--- config.mk ---
export PLATFORM = ihp-sg13g2
export DESIGN_NAME = imm_alu_sequencer
export DESIGN_NICKNAME = d
export VERILOG_FILES = /design/src/rtl/imm_alu_sequencer.sv
export SDC_FILE = /design/constraint.sdc
export NUM_CORES = 1
export LEC_CHECK = 0
export ABC_AREA = 1
export BUFFER_PORTS_ARGS = -buffer_cell sg13g2_buf_2
export CORE_MARGIN = 25
export CORE_UTILIZATION = 45
export CTS_CLUSTER_SIZE = 7
export DETAILED_ROUTE_END_ITERATION = 6
export PLACE_DENSITY = 0.83
export SLEW_MARGIN = 20
export SYNTH_ARGS = -nofsm -noshare
export SYNTH_HDL_FRONTEND = slang
export SYNTH_SLANG_ARGS = --single-unit
--- constraint.sdc ---
create_clock -name clock -period 2.65 [get_ports clock]
set_input_delay 0.1325 -clock clock [delete_from_list [all_inputs] [get_ports clock]]
set_output_delay 0.1325 -clock clock [all_outputs]
set_load 0.02 [all_outputs]
--- src/rtl/imm_alu_sequencer.sv ---
// imm_alu_sequencer
//   Hardwired control FSM for the immediate-format instructions ldi/addi/andi/ori.
//   Walks fetch (T0-T2) and execute (T3-T5), emitting the datapath strobes for
//   each step. Fetch waits in T1 for RAM data with a bounded timeout. Unknown
//   opcodes and memory timeouts trap into HALT, which only clear_n leaves.
//   Retired instructions are counted modulo 2^CNT_W.
// Ports
//   clock, clear_n           clock and async active-low reset
//   run                      level enable, sampled in IDLE and T5
//   ir_opcode[OPW]           IR opcode field, decoded and latched in T3
//   mem_ready                RAM read data valid (observed in T1)
//   PCout..CSEout            datapath strobes (Moore, zero in IDLE/HALT)
//   ADD, AND, OR             ALU op select, one-hot in T4
//   step[4]                  state encoding for debug
//   done                     one-cycle pulse in T5
//   fault, fault_code[2]     sticky trap flag and cause (01 opcode, 10 timeout)
//   instr_count[CNT_W]       retired instruction counter
module imm_alu_sequencer #(
  parameter int             OPW         = 5,
  parameter logic [OPW-1:0] OP_LDI      = 5'b00001,
  parameter logic [OPW-1:0] OP_ADDI     = 5'b01100,
  parameter logic [OPW-1:0] OP_ANDI     = 5'b01101,
  parameter logic [OPW-1:0] OP_ORI      = 5'b01110,
  parameter int             MEM_TIMEOUT = 15,
  parameter int             CNT_W       = 16
) (
  input  logic             clock,
  input  logic             clear_n,
  input  logic             run,
  input  logic [OPW-1:0]   ir_opcode,
  input  logic             mem_ready,
  output logic             PCout,
  output logic             MARin,
  output logic             IncPC,
  output logic             Zlowin,
  output logic             Zlowout,
  output logic             PCin,
  output logic             MDMuxread,
  output logic             RAMread,
  output logic             MDRin,
  output logic             MDRout,
  output logic             IRin,
  output logic             Gra,
  output logic             Grb,
  output logic             Rin,
  output logic             Rout,
  output logic             BAout,
  output logic             Yin,
  output logic             CSEout,
  output logic             ADD,
  output logic             AND,
  output logic             OR,
  output logic [3:0]       step,
  output logic             done,
  output logic             fault,
  output logic [1:0]       fault_code,
  output logic [CNT_W-1:0] instr_count
);

  // Encoding is visible on the step port, so values are pinned.
  typedef enum logic [3:0] {
    S_IDLE = 4'd0,
    S_T0   = 4'd1,
    S_T1   = 4'd2,
    S_T2   = 4'd3,
    S_T3   = 4'd4,
    S_T4   = 4'd5,
    S_T5   = 4'd6,
    S_HALT = 4'd15
  } state_e;

  localparam int WCW = (MEM_TIMEOUT < 2) ? 1 : $clog2(MEM_TIMEOUT + 1);
  localparam logic [WCW-1:0] WAIT_LAST = WCW'(MEM_TIMEOUT - 1);

  localparam logic [1:0] FC_NONE    = 2'b00;
  localparam logic [1:0] FC_ILLEGAL = 2'b01;
  localparam logic [1:0] FC_TIMEOUT = 2'b10;

  state_e           state_q, state_d;
  logic [WCW-1:0]   wait_q, wait_d;
  logic [OPW-1:0]   op_q, op_d;
  logic [1:0]       fcode_q, fcode_d;
  logic [CNT_W-1:0] cnt_q, cnt_d;

  always_ff @(posedge clock or negedge clear_n) begin
    if (!clear_n) begin
      state_q <= S_IDLE;
      wait_q  <= '0;
      op_q    <= '0;
      fcode_q <= FC_NONE;
      cnt_q   <= '0;
    end else begin
      state_q <= state_d;
      wait_q  <= wait_d;
      op_q    <= op_d;
      fcode_q <= fcode_d;
      cnt_q   <= cnt_d;
    end
  end

  always_comb begin
    state_d   = state_q;
    wait_d    = wait_q;
    op_d      = op_q;
    fcode_d   = fcode_q;
    cnt_d     = cnt_q;
    PCout     = 1'b0;
    MARin     = 1'b0;
    IncPC     = 1'b0;
    Zlowin    = 1'b0;
    Zlowout   = 1'b0;
    PCin      = 1'b0;
    MDMuxread = 1'b0;
    RAMread   = 1'b0;
    MDRin     = 1'b0;
    MDRout    = 1'b0;
    IRin      = 1'b0;
    Gra       = 1'b0;
    Grb       = 1'b0;
    Rin       = 1'b0;
    Rout      = 1'b0;
    BAout     = 1'b0;
    Yin       = 1'b0;
    CSEout    = 1'b0;
    ADD       = 1'b0;
    AND       = 1'b0;
    OR        = 1'b0;
    done      = 1'b0;

    unique case (state_q)
      S_IDLE: if (run) state_d = S_T0;

      S_T0: begin
        PCout   = 1'b1;
        MARin   = 1'b1;
        IncPC   = 1'b1;
        Zlowin  = 1'b1;
        state_d = S_T1;
      end

      // Strobes are held for every wait cycle; rewriting PC with the same
      // Z value on each of them is harmless.
      S_T1: begin
        Zlowout   = 1'b1;
        PCin      = 1'b1;
        MDMuxread = 1'b1;
        RAMread   = 1'b1;
        MDRin     = 1'b1;
        if (mem_ready) begin
          // Data arriving on the last allowed cycle still wins over timeout.
          state_d = S_T2;
          wait_d  = '0;
        end else if (wait_q == WAIT_LAST) begin
          state_d = S_HALT;
          fcode_d = FC_TIMEOUT;
          wait_d  = '0;
        end else begin
          wait_d  = wait_q + 1'b1;
        end
      end

      S_T2: begin
        MDRout  = 1'b1;
        IRin    = 1'b1;
        state_d = S_T3;
      end

      // IR was loaded at the end of T2, so ir_opcode is a registered value
      // here; it is latched for the T4 ALU select.
      S_T3: begin
        op_d = ir_opcode;
        if (ir_opcode == OP_LDI) begin
          // BAout on R0 reads zero, so ldi computes 0 + C.
          Grb     = 1'b1;
          BAout   = 1'b1;
          Yin     = 1'b1;
          state_d = S_T4;
        end else if (ir_opcode == OP_ADDI || ir_opcode == OP_ANDI ||
                     ir_opcode == OP_ORI) begin
          Grb     = 1'b1;
          Rout    = 1'b1;
          Yin     = 1'b1;
          state_d = S_T4;
        end else begin
          state_d = S_HALT;
          fcode_d = FC_ILLEGAL;
        end
      end

      S_T4: begin
        CSEout  = 1'b1;
        Zlowin  = 1'b1;
        ADD     = (op_q == OP_LDI) || (op_q == OP_ADDI);
        AND     = (op_q == OP_ANDI);
        OR      = (op_q == OP_ORI);
        state_d = S_T5;
      end

      S_T5: begin
        Zlowout = 1'b1;
        Gra     = 1'b1;
        Rin     = 1'b1;
        done    = 1'b1;
        cnt_d   = cnt_q + 1'b1;
        state_d = run ? S_T0 : S_IDLE;
      end

      S_HALT: state_d = S_HALT;

      default: state_d = S_IDLE;
    endcase
  end

  assign step        = state_q;
  assign fault       = (state_q == S_HALT);
  assign fault_code  = fcode_q;
  assign instr_count = cnt_q;

endmodule

==> results of run 1 <==
==> layer usage <==
layer | part of all wire [%] | GRT usage, % | wire, um
Metal2 | 64 | 14.6 | 3700
Metal5 | 0 | 0 | 0
Metal3 | 35 | 6.18 | 2020
Metal4 | 0.63 | 0 | 36
==> power breakdown <==
part           switching (uW)  internal [uW]  total (uW)
clock network             101            125         225
logic                     300            176         476
registers                62.7            814         877
total                     463           1120        1580
==> through the flow <==
step / area (um^2) / total power, uW / hold WS [ns]
after floorplan: 2780 / 1180 / 0.230
after global placement: 3240 / 1350 / 0.267
after detailed placement: 3240 / 1370 / 0.273
after CTS: 3380 / 1590 / 0.0796
after global routing: 3380 / 1660 / 0.0775
final: 3380 / 1580 / 0.0859
==> worst max-delay path: cells and delay by family, from the launching register on <==
family	cells	cell delay, ns
AND/OR/NAND/NOR	4	0.61
flip-flops	1	0.22
buffers and inverters	2	0.19
==> how the worst max path moves through the flow <==
stage	startpoint	end	cells past startpoint
2_1_floorplan	step[1]	instr_count[15]	7
3_3_place_gp	step[1]	instr_count[15]	7
3_5_place_dp	step[1]	instr_count[15]	7
4_1_cts	step[3]	AND	6
5_1_grt	step[3]	AND	6
6_report	step[3]	AND	6
==> registers in the layout (all words and copies together) (netlist names) <==
| signal | count |
|---|---|
| instr_count | 16 |
| step | 4 |
| op_q | 5 |
| wait_q | 4 |
| fault_code | 2 |
==> cell usage in the layout, fill, tap and decap left out, types with 3 or more instances in the layout <==
cell,Yosys,layout
a21oi_1,11,11
buf_1,10,7
buf_2,0,53
buf_4,0,9
dfrbpq_1,31,31
inv_1,30,31
nand2_1,13,13
nand2_2,3,3
nand3_1,11,11
nand4_1,5,5
nor2_1,19,19
nor2_2,3,3
nor2b_1,3,3
nor3_1,9,9
o21ai_1,10,10
xnor2_1,5,5
xor2_1,4,4
==> final cells by class <==
class	count	share of cell area (%)
clock inverters	1	0.161
inverters	32	5.37
multi-input cells	107	29.9
flip-flops and latches	31	45.0
repair buffers	60	15.7
clock buffers	9	3.87
==> cells by family after synthesis <==
| kind of cell | count (synthesis) | synth area share, % |
|---|---|---|
| simple gates | 73 | 22.9 |
| buf+inv | 42 | 9.13 |
| flops | 31 | 54.6 |
| compound gates | 25 | 8.67 |
| xor+xnor | 9 | 4.69 |
==> summary.md, run 1 <==
| Metric | Value |
|---|---|
| FMAX | 725 MHz |
| Mapped Area | 0.00278 mm^2 |
| Setup slack, reg-to-reg | 1.32 ns |
| Worst R2R Start | instr_count[1] |
| First-pass GRT wire length | 8530 um |
| Unique masters post-synth | 25 |
| Final non-filler cell total | 240 |
| Final setup fails | 0 |
| Worst Hold Launch | ir_opcode[3] |
| Worst-Skew Late Latency | 0.21 ns |
| Die Area | 0.0165 mm^2 |
| Tcrit/Tclk final | 52.0% |
| Std-Cell Rows | 20 |
| R2R depth | 7 |
| Input/output buffers | 53 |
| Max-slew violations | 0 |
| R2r endpoint | instr_count[15] |
| CP Max Fanout | 6 |
| Sink Count | 31 |
| Global-route usage over all layers | 4.93% |
| Dpl ws | 1.35 ns |
| Post-Syn Area per Cell | 15.5 um^2 |
| Routed WL | 5750 um |
| RD Place Congestion | 0.522 |
| Sum of negative setup slack | 0 ns |
| Yosys reg bits | 31 |
| Max-cap viol count | 0 |
| Synth cell count leaders | 31 x dfrbpq_1, 30 x inv_1, 19 x nor2_1 |
| Share of cells above drive strength 1 | 29.6% |
| Post-synthesis cell type with the largest combined area | dfrbpq_1 |
| Fin. Hold Viols | 0 |
| Worst Hold End | op_q[3] |
| CTS H-tree depth | 3 |
| Register Area | 0.00152 mm^2 |
| Io pins | 54 |
| CP peak stage delay | 0.25 ns |
| Static Leak | 0.174 uW |
| TritonCTS clock tree | done |
| Worst-path clk slew | 0.04 ns |
| Crit path time final | 1.38 ns |
| Hold path depth | 3 |
| Cells after Synth | 180 |
| DIE HEIGHT | 129 um |
| Top cell type's share of synthesized area | 54.6% |
| VDD IR max | 0.00420 V |
| Post-layout util | 57.5% |
| Max-fanout violation count | 0 |
| DR pass1 iterations | 4 |
| Syn nets | 189 |
| Commonest register cell after synthesis | dfrbpq_1 |
| Area grow syn2layout | 21.4% |
| Initial antenna violation count | 0 |
| Arrival @ worst endpoint | 1.25 ns |
| Required time worst endpoint | 2.52 ns |
| Detail Route Antenna Nets | 0 |
| Seq/Total Area, Yosys | 54.6% |
| Largest net degree at the start of global routing | 9 |
| Hold Buf Count CTS | 0 |
| Synth area leaders | dfrbpq_1 55%, inv_1 5.9%, nor2_1 5.0% |
| WS Path Type | register to output port |
| Avg WL per Cell | 24.0 um |
| RSZ-0062 raised after global routing | false |
| Worst setup EP type | output port |
| Iter 0 DRT Violations | 70 |
| Yosys warns | 1 |
| CTS Buf Count | 9 |
| Number of global-route vias before repair | 1,269 |
| Actual slew at the worst max-slew pin | 0.297 ns |
| Core Area | 0.00588 mm^2 |
| Well tap count | 0 |
| Crit path setup slack, layout | 1.27 ns |
| Area occupied by multi-input gates | 0.00101 mm^2 |
| Clk_skew | 0.00155 ns |
| Gr ovfl total | 0 |
| CTS resizes | 0 |
| N_diodes | 0 |
| Fill cells | 335 |
| Power density cells | 467 mW/mm^2 |
| Setup repair bufs after CTS | 0 |
| Worst-path cell chain | inv_1 -> nand2_2 -> nor3_1 -> nand3_1 -> nor4_1 -> buf_2 |
| Detailed Place HPWL | 4760 um |
| Placed Cells | 230 |
| Vias after detailed routing | 1,287 |
| Root buf cell | buf_4 |
| Critical path's slowest cell | nor3_1 |
| Initial core utilization | 47.3% |
| Status | finished, final reports clean |
| Slew margin rel. | 88.2% |
| Worst hold path type | input pin to register |
| Drt drc | 0 |
| Max Root-Sink Buffers | 2 |
| Layout Nets | 250 |
| Vias per std cell | 5.36 |
| Most frequent cell after synthesis | dfrbpq_1 |
| Crit start category | register |
| Die W | 129 um |
Note: power is estimated with default switching activity, not from simulation.
==> run 2, diff against run 1 <==
- PLACE_DENSITY: 0.83 -> 0.86
- clock period: 2.65 -> 1.18 ns (I/O delays scaled with it)
==> run 2 against run 1 <==
Sequential cell count unchanged. Routed wire length up 5.0%. Sequential share of layout area is 3.1 points lower. Register-to-register slack worse by 1.3 ns. Critical path type is now register to register.
==> summary.md, run 2 (same netlist as run 1, synthesis figures left out) <==
| Metric | Value |
|---|---|
| Core Area | 0.00588 mm^2 (unchanged) |
| Final non-filler cell total | 267 (+11%) |
| Placed Area | 0.00333 mm^2 (+2.6%) |
| Crit path setup slack, layout | 0.0496 ns (-1.22 ns) |
| Sum of negative setup slack | 0 ns (unchanged) |
| Most common cell after layout, fill and taps aside | buf_2 |
| Sink Count | 31 (unchanged) |
| Gr ovfl total | 0 (unchanged) |
| Io pins | 54 (unchanged) |
| Worst Hold End | op_q[0] |
| Dpl ws | 0.0341 ns (-1.31 ns) |
| Crit path time final | 1.13 ns |
| Std-Cell Rows | 20 (unchanged) |
| Placed Cells | 240 (+4.3%) |
| Actual slew at the worst max-slew pin | 0.226 ns (-0.0706 ns) |
| WP buf/inv | 2 (unchanged) |
| Most frequent cells in the layout | 57 x buf_2, 30 x inv_1, 28 x buf_1, 27 x dfrbpq_1, 19 x nor2_1 |
| Max Root-Sink Buffers | 2 (unchanged) |
| FMAX | 885 MHz |
| Critical path's slowest cell | dfrbpq_2 |
| Hold path depth | 3 (unchanged) |
| Arrival @ worst endpoint | 1.22 ns (-0.03 ns) |
| Largest net degree at the start of global routing | 9 (unchanged) |
| Worst-path clk slew | 0.04 ns (about the same) |
| Pint | 2660 uW (+140%) |
| CP Max Fanout | 5 (-1) |
| Status | finished, final reports clean |
| First-pass GRT wire length | 8890 um (+4.2%) |
| Layout Nets | 271 (+8.4%) |
| Sequential share of power | 51.9% (-3.6 points) |
| Final setup fails | 0 (unchanged) |
| Drt drc | 0 (unchanged) |
| Well tap count | 0 (unchanged) |
| Root buf cell | buf_4 |
| Max reg flops | 16 (unchanged) |
| CTS H-tree depth | 3 (unchanged) |
| Routed length on Metal3 | 2140 um (+5.9%) |
| N_diodes | 0 (unchanged) |
| Iter 0 DRT Violations | 79 (+13%) |
| Worst hold slack | 0.0139 ns (-0.0720 ns) |
| Avg WL per Cell | 22.6 um (-5.7%) |
| CTS Buf Count | 9 (unchanged) |
| Sw Pwr | 1130 uW (+140%) |
| Power density cells | 1040 mW/mm^2 (+120%) |
| Worst R2R Start | step[3] |
| Global-route usage over all layers | 5.12% (+0.18 points) |
| Clock power frac | 15.8% (+1.5 points) |
| Max-cap viol count | 0 (unchanged) |
| Share of cells above drive strength 1 | 32.2% (+2.6 points) |
| Initial antenna violation count | 0 (unchanged) |
| Max-slew violations | 0 (unchanged) |
| CP peak stage delay | 0.21 ns (-0.04 ns) |
| Required time worst endpoint | 1.27 ns (-1.25 ns) |
| R2R depth | 8 (+1) |
| Clk_skew | 0.00569 ns (+0.00414 ns) |
| DR pass1 iterations | 4 (unchanged) |
| VDD IR max | 0.0108 V (+160%) |
| Worst-path cell chain | inv_2 -> nand2_2 -> nor2_2 -> nand3_1 -> nor3_2 -> buf_2 -> nand4_1 -> a21oi_1 |
| Tcrit/Tclk final | 95.8% |
| TritonCTS clock tree | done |
| WP depth | 8 (+2) |
| Vias after detailed routing | 1,412 (+9.7%) |
| Number of global-route vias before repair | 1,353 (+6.6%) |
| Fill cells | 306 (-8.7%) |
| Initial core utilization | 47.3% (unchanged) |
| Register Area | 0.00153 mm^2 (+0.48%) |
| WL Metal2 | 3770 um (+1.9%) |
| Routed WL | 6040 um (+5.0%) |
| Worst Hold Launch | ir_opcode[0] |
| R2r endpoint | instr_count[10] |
| Worst hold path type | input pin to register |
| Fin. Hold Viols | 0 (unchanged) |
| Input/output buffers | 53 (unchanged) |
| Vias per std cell | 5.29 (-1.4%) |
| Metal4 wire len | 132 um (+270%) |
| Crit start category | register |
| Die W | 129 um (unchanged) |
| DIE HEIGHT | 129 um (unchanged) |
| Area occupied by multi-input gates | 0.00105 mm^2 (+3.8%) |
| RSZ-0062 raised after global routing | true |
| Area grow syn2layout | 31.0% |
| Max-fanout violation count | 0 (unchanged) |
| WS Path Type | register to register |
| Die Area | 0.0165 mm^2 (unchanged) |
| Slew margin rel. | 91.0% (+2.8 points) |
| Worst-Skew Late Latency | 0.22 ns (about the same) |
| RD Place Congestion | 0.510 (-2.5%) |
| Detail Route Antenna Nets | 0 (unchanged) |
| Cell family with most CP delay | simple AND/OR/NAND/NOR gates |
| Detailed Place HPWL | 4760 um (+0.18%) |
| Static Leak | 0.163 uW (-6.5%) |
| Logic gate share of total power | 32.3% (+2.1 points) |
| Worst setup EP type | register |
| Setup slack, reg-to-reg | 0.05 ns (-1.27 ns) |
| Switching share of power | 29.7% (+0.36 points) |
| Final instance area | 0.00365 mm^2 (+7.9%) |
## run 2: changes by cell type in the layout (fill, tap and decap cells not counted), moves of 3 or more
cell / before / now
buf_2: 53 / 57
nor3_1: 9 / 6
nor3_2: 1 / 4
buf_1: 7 / 28
dfrbpq_1: 31 / 27
dfrbpq_2: 0 / 4
## run 2: final cells by class
cell class | count | share of cell area [%]
multi-input cells | 107 | 28.8
clock inverters | 1 | 0.149
inverters | 32 | 5.03
clock buffers | 15 | 4.78
repair buffers | 81 | 19.4
flip-flops and latches | 31 | 41.9
## run 2: routing by layer
metal / GRT usage [%] / share of wire (%)
Metal2: 15.1 / 62
Metal3: 6.40 / 35
Metal4: 0 / 2.2
Metal5: 0 / 0
## run 2: metrics by stage
| stage | total power [uW] | util (%) |
|---|---|---|
| floorplan | 2660 | - |
| global placement | 3080 | 56.6 |
| detailed placement | 3110 | 56.6 |
| CTS | 3720 | 59.8 |
| global route | 3980 | 62.0 |
| finish | 3790 | 62.0 |
## run 2: power by group through the flow
stage,Combinational (uW),Sequential (uW),Clock (uW)
2_1_floorplan,612,2050,0
3_3_place_gp,1110,1970,0
3_5_place_dp,1130,1980,0
4_1_cts,1140,1970,609
5_1_grt,1350,1980,654
6_report,1220,1970,598
## run 2: tightest hold or removal path, stage by stage
cell and delay, ns:
buf_2 0.06, nand2_1 0.04, o21ai_1 0.04
## run 2: worst max path at each step
stage | start | slack (ns) | end
6_report | step[3] | 0.05 | instr_count[10]
5_1_grt | step[3] | -0.04 | instr_count[10]
3_5_place_dp | step[0] | 0.03 | instr_count[15]
2_1_floorplan | step[0] | -0.15 | instr_count[15]
4_1_cts | step[0] | 0.002 | instr_count[10]
3_3_place_gp | instr_count[2] | 0.07 | instr_count[10]
## run 2: timing repair
item,in CTS,in global routing
endpoints found under the setup margin,2,15
resized for setup,2,6
setup buffers,0,10
hold endpoints to repair,0,1
pin swaps,1,5
cloned,0,0
hold buffers,0,1
